==> config.mk <==
export PLATFORM = asap7
export DESIGN_NAME = fib_mem_reader_flat
export DESIGN_NICKNAME = d
export VERILOG_FILES = /design/src/rtl/fib_mem_reader_if.sv /design/src/rtl/fib_mem_reader.sv /design/src/flat_wrapper.sv
export SDC_FILE = /design/constraint.sdc
export NUM_CORES = 1
export LEC_CHECK = 0
export BUFFER_PORTS_ARGS = -buffer_cell BUFx4_ASAP7_75t_R
export CAP_MARGIN = 15
export CORE_UTILIZATION = 55
export CORNER = BC
export DETAILED_ROUTE_END_ITERATION = 8
export HOLD_SLACK_MARGIN = 12.0
export MAX_ROUTING_LAYER = M5
export PLACE_DENSITY_LB_ADDON = 0.25
export REMOVE_ABC_BUFFERS = 1
export SYNTH_ARGS = -nofsm -noshare
export SYNTH_HDL_FRONTEND = slang
export SYNTH_SLANG_ARGS = --single-unit
==> constraint.sdc <==
# times in ps, capacitances in fF
create_clock -name clk -period 320 [get_ports clk]
set_input_delay 64 -clock clk [delete_from_list [all_inputs] [get_ports clk]]
set_output_delay 64 -clock clk [all_outputs]
set_load 1 [all_outputs]
==> src/rtl/fib_mem_reader_if.sv <==
// Memory read port and output stream of the Fibonacci readback stage.
// The master side is the reader; the slave side is memory plus the downstream consumer.
interface fib_mem_reader_if #(
    parameter int DATA_W = 32,
    parameter int ADDR_W = 6
);
    logic              mem_rd_en;
    logic [ADDR_W-1:0] mem_addr;
    logic [DATA_W-1:0] mem_rdata;
    logic [DATA_W-1:0] out_data;
    logic [ADDR_W-1:0] out_index;
    logic              out_valid;
    logic              out_ready;

    modport master (
        output mem_rd_en, mem_addr, out_data, out_index, out_valid,
        input  mem_rdata, out_ready
    );

    modport slave (
        input  mem_rd_en, mem_addr, out_data, out_index, out_valid,
        output mem_rdata, out_ready
    );
endinterface

==> src/rtl/fib_mem_reader.sv <==
// Reads n stored Fibonacci terms back from memory, streams them out on valid/ready,
// and flags the first term that breaks the recurrence.
module fib_mem_reader #(
    parameter int DATA_W   = 32,
    parameter int ADDR_W   = 6,
    parameter int CHECK_EN = 1
) (
    input  logic              clk,
    input  logic              rst,
    input  logic              start,
    input  logic [ADDR_W-1:0] n,
    input  logic              fib_ready,
    fib_mem_reader_if.master  bus,
    output logic              busy,
    output logic              done,
    output logic              err,
    output logic [ADDR_W-1:0] err_index
);
    typedef enum logic [2:0] {
        IDLE, WAIT_GEN, RD, WAIT_D, PRESENT, FIN
    } state_t;

    state_t            state_reg;
    logic [ADDR_W-1:0] idx_reg;
    logic [ADDR_W-1:0] n_q_reg;
    logic [DATA_W-1:0] prev1_reg;
    logic [DATA_W-1:0] prev2_reg;
    logic              mem_rd_en_reg;
    logic [ADDR_W-1:0] mem_addr_reg;
    logic [DATA_W-1:0] out_data_reg;
    logic [ADDR_W-1:0] out_index_reg;
    logic              out_valid_reg;
    logic              busy_reg;
    logic              done_reg;
    logic              err_reg;
    logic [ADDR_W-1:0] err_index_reg;

    logic [DATA_W-1:0] want_next;
    logic              mismatch;

    // Term the recurrence predicts for the current index; the sum wraps at DATA_W.
    always_comb begin
        want_next = prev1_reg + prev2_reg;
        if (idx_reg == '0)
            want_next = '0;
        else if (idx_reg == ADDR_W'(1))
            want_next = DATA_W'(1);
    end

    generate
        if (CHECK_EN != 0) begin : g_check
            assign mismatch = (bus.mem_rdata != want_next);
        end else begin : g_no_check
            assign mismatch = 1'b0;
        end
    endgenerate

    always_ff @(posedge clk) begin
        if (!rst) begin
            state_reg     <= IDLE;
            idx_reg       <= '0;
            n_q_reg       <= '0;
            prev1_reg     <= '0;
            prev2_reg     <= '0;
            mem_rd_en_reg <= 1'b0;
            mem_addr_reg  <= '0;
            out_data_reg  <= '0;
            out_index_reg <= '0;
            out_valid_reg <= 1'b0;
            busy_reg      <= 1'b0;
            done_reg      <= 1'b0;
            err_reg       <= 1'b0;
            err_index_reg <= '0;
        end else begin
            mem_rd_en_reg <= 1'b0;
            done_reg      <= 1'b0;
            case (state_reg)
                IDLE: begin
                    if (start) begin
                        n_q_reg       <= n;
                        idx_reg       <= '0;
                        prev1_reg     <= '0;
                        prev2_reg     <= '0;
                        err_reg       <= 1'b0;
                        err_index_reg <= '0;
                        busy_reg      <= 1'b1;
                        if (n == '0) begin
                            state_reg <= FIN;
                            done_reg  <= 1'b1;
                        end else if (fib_ready) begin
                            state_reg     <= RD;
                            mem_rd_en_reg <= 1'b1;
                            mem_addr_reg  <= '0;
                        end else begin
                            state_reg <= WAIT_GEN;
                        end
                    end
                end
                WAIT_GEN: begin
                    if (fib_ready) begin
                        state_reg     <= RD;
                        mem_rd_en_reg <= 1'b1;
                        mem_addr_reg  <= idx_reg;
                    end
                end
                RD: state_reg <= WAIT_D;
                WAIT_D: begin
                    out_data_reg  <= bus.mem_rdata;
                    out_index_reg <= idx_reg;
                    out_valid_reg <= 1'b1;
                    // History follows the stored terms, so one bad term can trip later checks too.
                    prev2_reg     <= prev1_reg;
                    prev1_reg     <= bus.mem_rdata;
                    if (mismatch && !err_reg) begin
                        err_reg       <= 1'b1;
                        err_index_reg <= idx_reg;
                    end
                    state_reg <= PRESENT;
                end
                PRESENT: begin
                    if (bus.out_ready) begin
                        out_valid_reg <= 1'b0;
                        if (idx_reg == n_q_reg - ADDR_W'(1)) begin
                            state_reg <= FIN;
                            done_reg  <= 1'b1;
                        end else begin
                            idx_reg       <= idx_reg + ADDR_W'(1);
                            state_reg     <= RD;
                            mem_rd_en_reg <= 1'b1;
                            mem_addr_reg  <= idx_reg + ADDR_W'(1);
                        end
                    end
                end
                FIN: begin
                    state_reg <= IDLE;
                    busy_reg  <= 1'b0;
                end
                default: begin
                    state_reg <= IDLE;
                    busy_reg  <= 1'b0;
                end
            endcase
        end
    end

    assign bus.mem_rd_en = mem_rd_en_reg;
    assign bus.mem_addr  = mem_addr_reg;
    assign bus.out_data  = out_data_reg;
    assign bus.out_index = out_index_reg;
    assign bus.out_valid = out_valid_reg;
    assign busy          = busy_reg;
    assign done          = done_reg;
    assign err           = err_reg;
    assign err_index     = err_index_reg;
endmodule

==> src/flat_wrapper.sv <==
// flat-port wrapper written by rule: the top's interface ports become plain ports
module fib_mem_reader_flat 
#(
    parameter int DATA_W   = 32,
    parameter int ADDR_W   = 6,
    parameter int CHECK_EN = 1
)
  (clk, rst, start, n, fib_ready, busy, done, err, err_index, bus_mem_rd_en, bus_mem_addr, bus_out_data, bus_out_index, bus_out_valid, bus_mem_rdata, bus_out_ready);
  fib_mem_reader_if #(.DATA_W(DATA_W), .ADDR_W(ADDR_W)) bus_i ();
  input  logic clk;
  input  logic rst;
  input  logic start;
  input  logic [ADDR_W-1:0] n;
  input  logic fib_ready;
  output logic busy;
  output logic done;
  output logic err;
  output logic [ADDR_W-1:0] err_index;
  output wire logic [$bits(bus_i.mem_rd_en)-1:0] bus_mem_rd_en;
  output wire logic [$bits(bus_i.mem_addr)-1:0] bus_mem_addr;
  output wire logic [$bits(bus_i.out_data)-1:0] bus_out_data;
  output wire logic [$bits(bus_i.out_index)-1:0] bus_out_index;
  output wire logic [$bits(bus_i.out_valid)-1:0] bus_out_valid;
  input wire logic [$bits(bus_i.mem_rdata)-1:0] bus_mem_rdata;
  input wire logic [$bits(bus_i.out_ready)-1:0] bus_out_ready;
  assign bus_mem_rd_en = bus_i.mem_rd_en;
  assign bus_mem_addr = bus_i.mem_addr;
  assign bus_out_data = bus_i.out_data;
  assign bus_out_index = bus_i.out_index;
  assign bus_out_valid = bus_i.out_valid;
  assign bus_i.mem_rdata = bus_mem_rdata;
  assign bus_i.out_ready = bus_out_ready;
  fib_mem_reader #(.DATA_W(DATA_W), .ADDR_W(ADDR_W), .CHECK_EN(CHECK_EN)) u_core (.clk(clk), .rst(rst), .start(start), .n(n), .fib_ready(fib_ready), .bus(bus_i), .busy(busy), .done(done), .err(err), .err_index(err_index));
endmodule
==> flow_metrics.env, run 1 <==
export IMPL_status="finished with violations"
export IMPL_failed_checks="setup timing"
export IMPL_fp_dieW_um=18.5
export IMPL_synth_seq_cells=134
export IMPL_drv_cap=0
export IMPL_avgSynthCellArea_sq_um=0.120
export IMPL_syn_area_sq_um=150
export IMPL_dp_cells=1611
export IMPL_vias=12800
export IMPL_hp_start="n[5]"
export IMPL_dieHeight_um=18.5
export IMPL_synth_distinct_cells=42
export IMPL_rows=60
export IMPL_worstRegToRegCells=13
export IMPL_hold_class="in2reg"
export IMPL_routedWlPerCell_um=2.21
export IMPL_p_leak_nw=147
export IMPL_drt_iter0_markers=300
export IMPL_rsz0062_at_grt="yes"
export IMPL_critical_path_arrival_ps=410
export IMPL_grt_pass1_wl_mm=5.70
export IMPL_ys_warn_count=1
export IMPL_clk_latency_ps=66
export IMPL_clock_root_buffer="BUFx4"
export IMPL_setup_violations=7
export IMPL_cts_tree="done"
export IMPL_skew_ps=7.37
export IMPL_ys_seq_area_share_pct=26.0
export IMPL_htree_num_levels=4
export IMPL_fp_dieArea_sq_um=343
export IMPL_clkSinkCount=134
export IMPL_grt_use_total_pct=16.5
export IMPL_dpl_cell_area_sq_um=178
export IMPL_fin_util_pct=70.1
export IMPL_drive_gt1_share_pct=48.3
export IMPL_wl_mm=3.67
export IMPL_cts_buffer_depth=2
export IMPL_grt_pass1_vias=11600
export IMPL_coreArea_sq_um=267
export IMPL_gp_congestion=0.746
export IMPL_worstMarginPinSlew_ps=133
export IMPL_fmax_ghz=2.81
export IMPL_initial_core_util_pct=56.3
export IMPL_end_kind="flip-flop"
export IMPL_fin_ws_ps=-35.6
export IMPL_finalCriticalPeriod_ps=356
export IMPL_instances_no_fill=1661
export IMPL_design_area_sq_um=187
export IMPL_fill_cells=1348
export IMPL_holdPathStages=2
export IMPL_crit_path_max_fanout=8
export IMPL_power_total_w=0.00281
export IMPL_clk_pin_slew_ps=22
export IMPL_drc=0
export IMPL_setup_worst_path_start="u_core.prev1_reg[6]"
export IMPL_antennaDiodeCount=0
export IMPL_drv_slew=0
export IMPL_vdd_drop_max_mv=8.84
export IMPL_post_dp_hpwl_mm=2.75
export IMPL_final_antenna_net_count=0
export IMPL_io_buffers=97
export IMPL_r2r_start="u_core.prev1_reg[6]"
export IMPL_grt_overflow_total=0
export IMPL_p_per_area_mw_per_mm2=15000
export IMPL_nNetsFinal=1571
export IMPL_cp_start_kind="flip-flop"
export IMPL_syn_inst=1249
export IMPL_first_pass_iters=5
export IMPL_numCtsBuffers=17
export IMPL_grt_max_degree=68
export IMPL_viasPerCell=7.73
export IMPL_io_pins=98
export IMPL_slew_headroom_pct=58.4
export IMPL_crit_type="reg2reg"
export IMPL_finalHoldViolCount=0
export IMPL_area_growth_pct=24.5
export IMPL_required_ps=375
export IMPL_fin_crit_sh_pct=111
export IMPL_post_place_ws_ps=-53.0
report_power, final:
| part | switching, W | internal, W |
|---|---|---|
| Combinational | 0.000652 | 0.000592 |
| Clock | 0.000352 | 0.000381 |
| Sequential | 0.0000574 | 0.000778 |
cell families after synthesis:
group	synth area share (%)
xor+xnor	8.45
flops	26.0
buf+inv	8.13
fa+ha+maj	1.14
simple gates	28.0
compound gates	28.3
final timing paths:
check	to	slack [ps]
setup / recovery	u_core.err_index[1]	-36
hold / removal	u_core.n_q_reg[5]	22
setup reg to reg	u_core.err_index[1]	-36
hold reg to reg	u_core.bus.mem_addr[0]	41
per-layer routing:
metal	wire (um)	up-vias	part of all wire (%)	global-route usage (%)
M7	0	-	0	-
M1	-	4979	-	-
M4	353	91	9.6	2.59
M3	1900	810	52	27.6
M5	74	0	2.0	2.18
M2	1340	6962	37	28.8
M6	0	0	0	-
Yosys cell counts:
master	count	area [sq um]
MAJx2	13	1.71
OR4x1	14	1.43
OR3x1	95	8.31
AOI211x1	12	2.10
NOR3x1	5	0.802
NAND2x1	74	6.47
BUFx6f	5	0.729
AND3x1	43	3.76
XNOR2x2	44	7.06
NAND3x1	4	0.642
AND4x2	1	0.117
AOI21x1	36	4.20
INVx1	108	4.72
AND4x1	41	4.18
AO221x1	7	1.02
OA21x2	67	6.84
NOR2x1	56	4.90
AOI221x1	1	0.204
XOR2x2	34	5.45
AOI22x1	1	0.146
BUFx3	8	0.700
AND5x1	14	1.63
AO222x2	2	0.350
AND5x2	2	0.583
OA31x2	4	0.875
BUFx2	83	6.05
OAI22x1	6	0.875
AO22x1	2	0.262
AO32x1	5	0.583
OA22x2	6	0.875
AO21x1	82	7.17
OR5x1	11	1.28
OA211x2	75	8.75
DFFHQNx1	134	39.1
OAI21x1	51	5.95
AO211x2	7	1.63
XOR2x1	1	0.175
AND3x4	1	0.204
NAND2x2	1	0.146
OR2x2	32	2.80
AND2x2	55	4.81
AO21x2	6	0.612
final cells by class:
type | instances | area [sq um] | area share, %
clock inverters | 14 | 3.22 | 1.72
flip-flops and latches | 134 | 39.1 | 20.9
clock buffers | 18 | 3.81 | 2.04
multi-input cells | 911 | 99.1 | 53.0
inverters | 108 | 4.74 | 2.53
repair buffers | 356 | 33.5 | 17.9
well taps | 120 | 3.50 | 1.87
critical path, cell delays in order (launching register included):
cell and delay [ps]:
DFFHQNx1 41, XOR2x2 32, BUFx3 15, AND4x1 24
AND2x2 15, AO221x2 29, XNOR2x2 30, OAI21x1 10
AND4x1 26, AND5x2 29, AND4x1 26, AO21x2 26
AND4x1 24, AO21x2 13
metrics by stage:
stage                     hold slack (ps)  setup TNS, ps
final                                21.8           -242
after global routing                 19.5           -271
after CTS                            21.8           -207
after detailed placement             40.5           -350
after global placement               40.5           -325
after floorplan                      39.0          -8779
placed cells by master, fill, tap and decap left out, types with 34 or more instances in the layout:
cell      instances
INVx1           107
AO21x1           81
AND2x2           55
XNOR2x2          44
DFFHQNx1        133
AND4x1           40
AND3x1           43
AOI21x1          36
OA21x2           67
OA211x2          75
OAI21x1          51
NOR2x1           55
XOR2x2           34
NAND2x1          73
BUFx4            98
BUFx3           242
OR3x1            95
repair_timing:
item	4_1_cts	5_1_grt
endpoints found under the hold margin	0	0
setup buffers	13	5
setup endpoints to repair	7	7
pin swaps	30	27
hold buffers	0	0
gates resized for setup	3	4
No activity file was read; power rests on OpenSTA's default activity.
==> run 2: changes to the inputs <==
--- a/config.mk
+++ b/config.mk
@@ -14,6 +14,8 @@
 export MAX_ROUTING_LAYER = M5
 export PLACE_DENSITY_LB_ADDON = 0.25
 export REMOVE_ABC_BUFFERS = 1
+export SKIP_LAST_GASP = 1
+export SLEW_MARGIN = 30
 export SYNTH_ARGS = -nofsm -noshare
 export SYNTH_HDL_FRONTEND = slang
 export SYNTH_SLANG_ARGS = --single-unit
==> constraint.sdc (replaced) <==
# times in ps, capacitances in fF
create_clock -name clk -period 302 [get_ports clk]
set_input_delay 60.4 -clock clk [delete_from_list [all_inputs] [get_ports clk]]
set_output_delay 60.4 -clock clk [all_outputs]
set_load 1 [all_outputs]
==> flow_metrics.env, run 2 (same netlist as run 1, synthesis figures left out) <==
export IMPL_gp_congestion=0.725
export IMPL_fin_crit_sh_pct=118
export IMPL_power_switching_share_pct=36.3
export IMPL_viasPerCell=7.74
export IMPL_first_pass_iters=6
export IMPL_end_kind="flip-flop"
export IMPL_slowest_stage="DFFHQNx1"
export IMPL_cts_hold_buf=0
export IMPL_cp_start_kind="flip-flop"
export IMPL_cts_tree="done"
export IMPL_fp_dieW_um=18.5
export IMPL_antennaDiodeCount=0
export IMPL_drv_slew=0
export IMPL_coreArea_sq_um=267
export IMPL_failed_checks="setup timing"
export IMPL_vias=13000
export IMPL_drc=0
export IMPL_worstMarginPinSlew_ps=143
export IMPL_fp_dieArea_sq_um=343
export IMPL_grt_pass1_wl_mm=5.86
export IMPL_r2r_start="u_core.prev2_reg[4]"
export IMPL_io_buffers=97
export IMPL_p_leak_nw=150
export IMPL_final_common_cell="BUFx3"
export IMPL_slowest_delay_ps=48
export IMPL_nNetsFinal=1588
export IMPL_design_area_sq_um=189
export IMPL_routedWlPerCell_um=2.23
export IMPL_finalHoldViolCount=0
export IMPL_io_pins=98
export IMPL_pwr_share_comb_pct=43.9
export IMPL_drt_iter0_markers=379
export IMPL_hold_class="in2reg"
export IMPL_fin_util_pct=70.7
export IMPL_finalCriticalPeriod_ps=355
export IMPL_layout_common_cells="255 x BUFx3, 133 x DFFHQNx1, 106 x INVx1, 98 x BUFx4, 95 x OR3x1"
export IMPL_p_per_area_mw_per_mm2=16300
export IMPL_grt_use_total_pct=17.0
export IMPL_fin_ws_ps=-53.0
export IMPL_slew_headroom_pct=55.4
export IMPL_grt_pass1_vias=11900
export IMPL_clkSinkCount=134
export IMPL_drv_cap=0
export IMPL_p_clk_share_pct=27.2
export IMPL_final_antenna_net_count=0
export IMPL_grt_overflow_total=0
export IMPL_clk_latency_ps=66
export IMPL_regToRegSetupSlack_ps=-53
export IMPL_htree_num_levels=4
export IMPL_area_growth_pct=25.7
export IMPL_hp_start="bus_out_ready"
export IMPL_numCtsBuffers=17
export IMPL_rows=60
export IMPL_crit_path_max_fanout=8
export IMPL_power_internal_w=0.00197
export IMPL_rsz0062_at_grt="yes"
export IMPL_critical_path_arrival_ps=409
export IMPL_power_switching_w=0.00112
export IMPL_p_seq_share_pct=28.9
export IMPL_cp_top_family="simple AND/OR/NAND/NOR gates"
export IMPL_clock_root_buffer="BUFx4"
export IMPL_initial_core_util_pct=56.3
export IMPL_path_cells="BUFx3, OA22x2, OR2x2, OAI21x1, OA21x2, OR5x1, AND4x1, AND5x2, AND5x2, AND4x1, AO21x2, AND4x1, AO21x2"
export IMPL_setup_violations=7
export IMPL_required_ps=356
export IMPL_post_dp_hpwl_mm=2.85
export IMPL_dpl_cell_area_sq_um=180
export IMPL_wl_mm=3.73
export IMPL_holdPathStages=3
export IMPL_skew_ps=6.75
export IMPL_crit_path_frequent_cell="AND4x1"
export IMPL_r2r_end="u_core.err_index[1]"
export IMPL_min_to="u_core.bus.out_valid"
export IMPL_status="finished with violations"
export IMPL_clk_pin_slew_ps=17
export IMPL_dieHeight_um=18.5
export IMPL_vdd_drop_max_mv=8.90
export IMPL_crit_type="reg2reg"
export IMPL_worstRegToRegCells=13
export IMPL_critical_path_buf_inv_count=1
export IMPL_cts_buffer_depth=2
export IMPL_fmax_ghz=2.82
export IMPL_grt_max_degree=53
export IMPL_drive_gt1_share_pct=49.1
-- run 2: stage by stage --
step                      hold WS (ps)  setup slack (ps)  TNS [ps]  instances  total power, W
after global routing              16.4             -61.3      -414       1678         0.00316
after CTS                         17.8             -49.4      -337       1677         0.00308
after detailed placement          40.7             -70.4      -473       1630         0.00225
after global placement            40.3             -64.5      -434       1630         0.00224
final                             19.9             -53.0      -362       1678         0.00309
after floorplan                   39.0              -166    -10753       1153         0.00179
-- run 2: layout make-up --
type | instances | area (sq um)
clock buffers | 21 | 4.71
clock inverters | 11 | 2.17
fillers | 1358 | 78.1
inverters | 108 | 4.75
multi-input cells | 911 | 99.3
flip-flops and latches | 134 | 39.1
well taps | 120 | 3.50
repair buffers | 373 | 35.3
-- run 2: repair_timing --
action	CTS	global route
pin swaps	47	6
endpoints found under the setup margin	7	11
resized for setup	8	2
setup buffers	15	2
-- run 2: how the worst max path moves through the flow --
stage,to,from,slack [ps],cells past startpoint
3_3_place_gp,u_core.err_index[5],u_core.prev1_reg[1],-64,13
4_1_cts,u_core.err_index[1],u_core.prev1_reg[1],-49,12
5_1_grt,u_core.err_index[1],u_core.prev1_reg[1],-61,12
6_report,u_core.err_index[1],u_core.prev2_reg[4],-53,13
2_1_floorplan,u_core.err_index[0],u_core.idx_reg[2],-166,12
3_5_place_dp,u_core.err_index[1],u_core.prev1_reg[1],-70,13
-- run 2: metal layers --
metal | vias up | part of all wire [%] | global-route usage (%) | wire [um]
M3 | 803 | 52 | 28.2 | 1930
M6 | 0 | 0 | - | 0
M7 | - | 0 | - | 0
M5 | 0 | 2.8 | 2.96 | 105
M1 | 5014 | - | - | -
M4 | 107 | 9.5 | 2.28 | 353
M2 | 7060 | 36 | 29.7 | 1340
-- run 2: tightest hold or removal path, delay by kind of cell --
kind,cells,cell delay [ps]
buffers and inverters,1,16
AO/OA/AOI/OAI,2,21
-- run 2: power by group through the flow --
stage	Clock (W)	Combinational [W]	Sequential, W
global route	0.000864	0.00140	0.000896
floorplan	0	0.000845	0.000949
detailed placement	0	0.00133	0.000916
global placement	0	0.00132	0.000915
CTS	0.000839	0.00135	0.000893
finish	0.000839	0.00135	0.000892
==> run 3: changes to the inputs <==
--- a/config.mk
+++ b/config.mk
@@ -5,8 +5,10 @@
 export SDC_FILE = /design/constraint.sdc
 export NUM_CORES = 1
 export LEC_CHECK = 0
+export ABC_AREA = 1
 export BUFFER_PORTS_ARGS = -buffer_cell BUFx4_ASAP7_75t_R
 export CAP_MARGIN = 15
+export CORE_ASPECT_RATIO = 0.6
 export CORE_UTILIZATION = 55
 export CORNER = BC
 export DETAILED_ROUTE_END_ITERATION = 8
==> flow_metrics.env, run 3 <==
export IMPL_required_ps=349
export IMPL_finalCriticalPeriod_ps=328
export IMPL_yosysMostFrequentCell="INVx1"
export IMPL_routedWlPerCell_um=2.02
export IMPL_async_flop_share_pct=0
export IMPL_yosys_area_top_type="DFFHQNx1"
export IMPL_clk_pin_slew_ps=11
export IMPL_io_pins=98
export IMPL_setup_violations=7
export IMPL_hold_class="in2reg"
export IMPL_crit_type="reg2reg"
export IMPL_yosysTopAreaCellShare_pct=24.7
export IMPL_fp_dieArea_sq_um=362
export IMPL_drv_cap=0
export IMPL_cp_start_kind="flip-flop"
export IMPL_syn_area_sq_um=158
export IMPL_numCtsBuffers=17
export IMPL_synth_distinct_cells=34
export IMPL_io_buffers=97
export IMPL_end_kind="flip-flop"
export IMPL_grt_pass1_wl_mm=5.70
export IMPL_layout_common_cells="242 x INVx1, 184 x NAND2x1, 184 x BUFx3, 159 x AOI21x1, 128 x DFFHQNx1"
export IMPL_critical_path_arrival_ps=376
export IMPL_finalHoldViolCount=0
export IMPL_grt_max_degree=75
export IMPL_rsz0062_at_grt="yes"
export IMPL_drt_iter0_markers=205
export IMPL_ys_flop_type="DFFHQNx1"
export IMPL_grt_pass1_vias=11600
export IMPL_drc=0
export IMPL_drv_slew=0
export IMPL_fill_cells=1558
export IMPL_viasPerCell=7.01
export IMPL_crit_path_max_fanout=7
export IMPL_ys_warn_count=1
export IMPL_initial_core_util_pct=56.0
export IMPL_gp_congestion=0.670
export IMPL_yosys_top_cells_area="DFFHQNx1 25%, AOI21x1 12%, NAND2x1 10%, OAI21x1 9.1%, NOR2x1 6.8%"
export IMPL_status="finished with violations"
export IMPL_clkSinkCount=134
export IMPL_clk_latency_ps=63
export IMPL_vias=12400
export IMPL_dieHeight_um=15.1
export IMPL_p_per_area_mw_per_mm2=15500
export IMPL_rows=48
export IMPL_final_antenna_net_count=0
export IMPL_setup_tns_ps=-171
export IMPL_ys_seq_area_share_pct=24.7
export IMPL_vdd_drop_max_mv=8.75
export IMPL_grt_overflow_total=0
export IMPL_cts_tree="done"
export IMPL_fmax_ghz=3.05
export IMPL_cts_buffer_depth=2
export IMPL_drive_gt1_share_pct=33.1
export IMPL_area_growth_pct=22.6
export IMPL_first_pass_iters=4
export IMPL_post_place_ws_ps=-28.9
export IMPL_fin_ws_ps=-26.1
export IMPL_fin_crit_sh_pct=109
export IMPL_post_dp_hpwl_mm=2.80
export IMPL_cts_hold_buf=0
export IMPL_htree_num_levels=4
export IMPL_final_common_cell="INVx1"
export IMPL_synthTopCellsByCount="245 x INVx1, 189 x NAND2x1, 159 x AOI21x1"
export IMPL_wl_mm=3.57
export IMPL_slew_headroom_pct=53.2
export IMPL_syn_inst=1398
export IMPL_avgSynthCellArea_sq_um=0.113
export IMPL_synth_seq_cells=134
export IMPL_skew_ps=8.81
export IMPL_antennaDiodeCount=0
export IMPL_grt_use_total_pct=16.0
export IMPL_p_leak_nw=141
export IMPL_nNetsFinal=1703
export IMPL_worstMarginPinSlew_ps=150
export IMPL_coreArea_sq_um=283
export IMPL_fp_dieW_um=23.9
export IMPL_clock_root_buffer="BUFx8"
export IMPL_failed_checks="setup timing"
-- run 3: repair_timing --
action                                  CTS  global route
endpoints found under the setup margin    7             7
gates cloned                              0             0
setup buffers                            13             1
gates resized for setup                  15             1
endpoints found under the hold margin     0             0
pin swaps                                32            11
-- run 3: critical path: stages, from the launching register on --
cell,delay (ps)
DFFHQNx1,41
BUFx3,18
NOR2x1,13
OAI21x1,18
INVx1,15
AOI21x1,13
OAI21x1,18
BUFx3,19
AOI21x1,15
NAND2x1,9
NAND2x1,11
XNOR2x2,29
NOR2x1,10
NAND2x1,8
NOR2x1,9
NAND3x1,9
OAI21x1,12
BUFx6f,18
NAND3x1,9
AOI21x1,11
-- run 3: area by class of cell --
type	instances	area, sq um	area share (%)
clock buffers	20	6.42	3.31
clock inverters	12	1.90	0.977
inverters	254	11.3	5.82
multi-input cells	960	105	54.0
flip-flops and latches	134	39.2	20.2
well taps	96	2.80	1.44
repair buffers	293	27.7	14.3
-- run 3: final timing paths --
check                           slack, ps                   start  cells past startpoint                endpoint
worst max-delay path                  -26     u_core.prev1_reg[4]                     19     u_core.err_index[5]
worst min-delay path                   19                    n[0]                      2       u_core.n_q_reg[0]
worst max register to register        -26     u_core.prev1_reg[4]                     19     u_core.err_index[5]
worst min register to register         36  u_core.bus.mem_addr[1]                      1  u_core.bus.mem_addr[1]
-- run 3: per-layer routing --
layer / track usage, % / vias up / wire, um
M3: 21.6 / 737 / 1540
M5: 1.95 / 0 / 63
M6: - / 0 / 0
M2: 32.7 / 6614 / 1520
M4: 3.88 / 83 / 448
M7: - / - / 0
M1: - / 4975 / -
-- run 3: where the power goes --
| part | switching [W] | total (W) | leakage (nW) | internal [W] |
|---|---|---|---|---|
| clock | 0.000372 | 0.00102 | 7.52 | 0.000653 |
| combinational | 0.000702 | 0.00114 | 111 | 0.000440 |
| sequential | 0.0000530 | 0.000840 | 22.3 | 0.000787 |
-- run 3: metrics by stage --
stage,total power (W),hold WS (ps),utilization [%],std cells,cell area [sq um]
final,0.00301,19.2,68.6,1769,194
after CTS,0.00301,14.2,68.6,1768,194
after global routing,0.00309,16.6,68.6,1769,194
after floorplan,0.00169,35.1,-,1348,154
after detailed placement,0.00199,36.2,64.9,1723,184
after global placement,0.00198,36.1,64.9,1723,184
-- run 3: kinds of logic after synthesis --
logic type             synth area share (%)
buffers and inverters                  9.58
XOR/XNOR                               7.45
flip-flops                             24.7
AO/OA/AOI/OAI                          29.4
AND/OR/NAND/NOR                        28.9
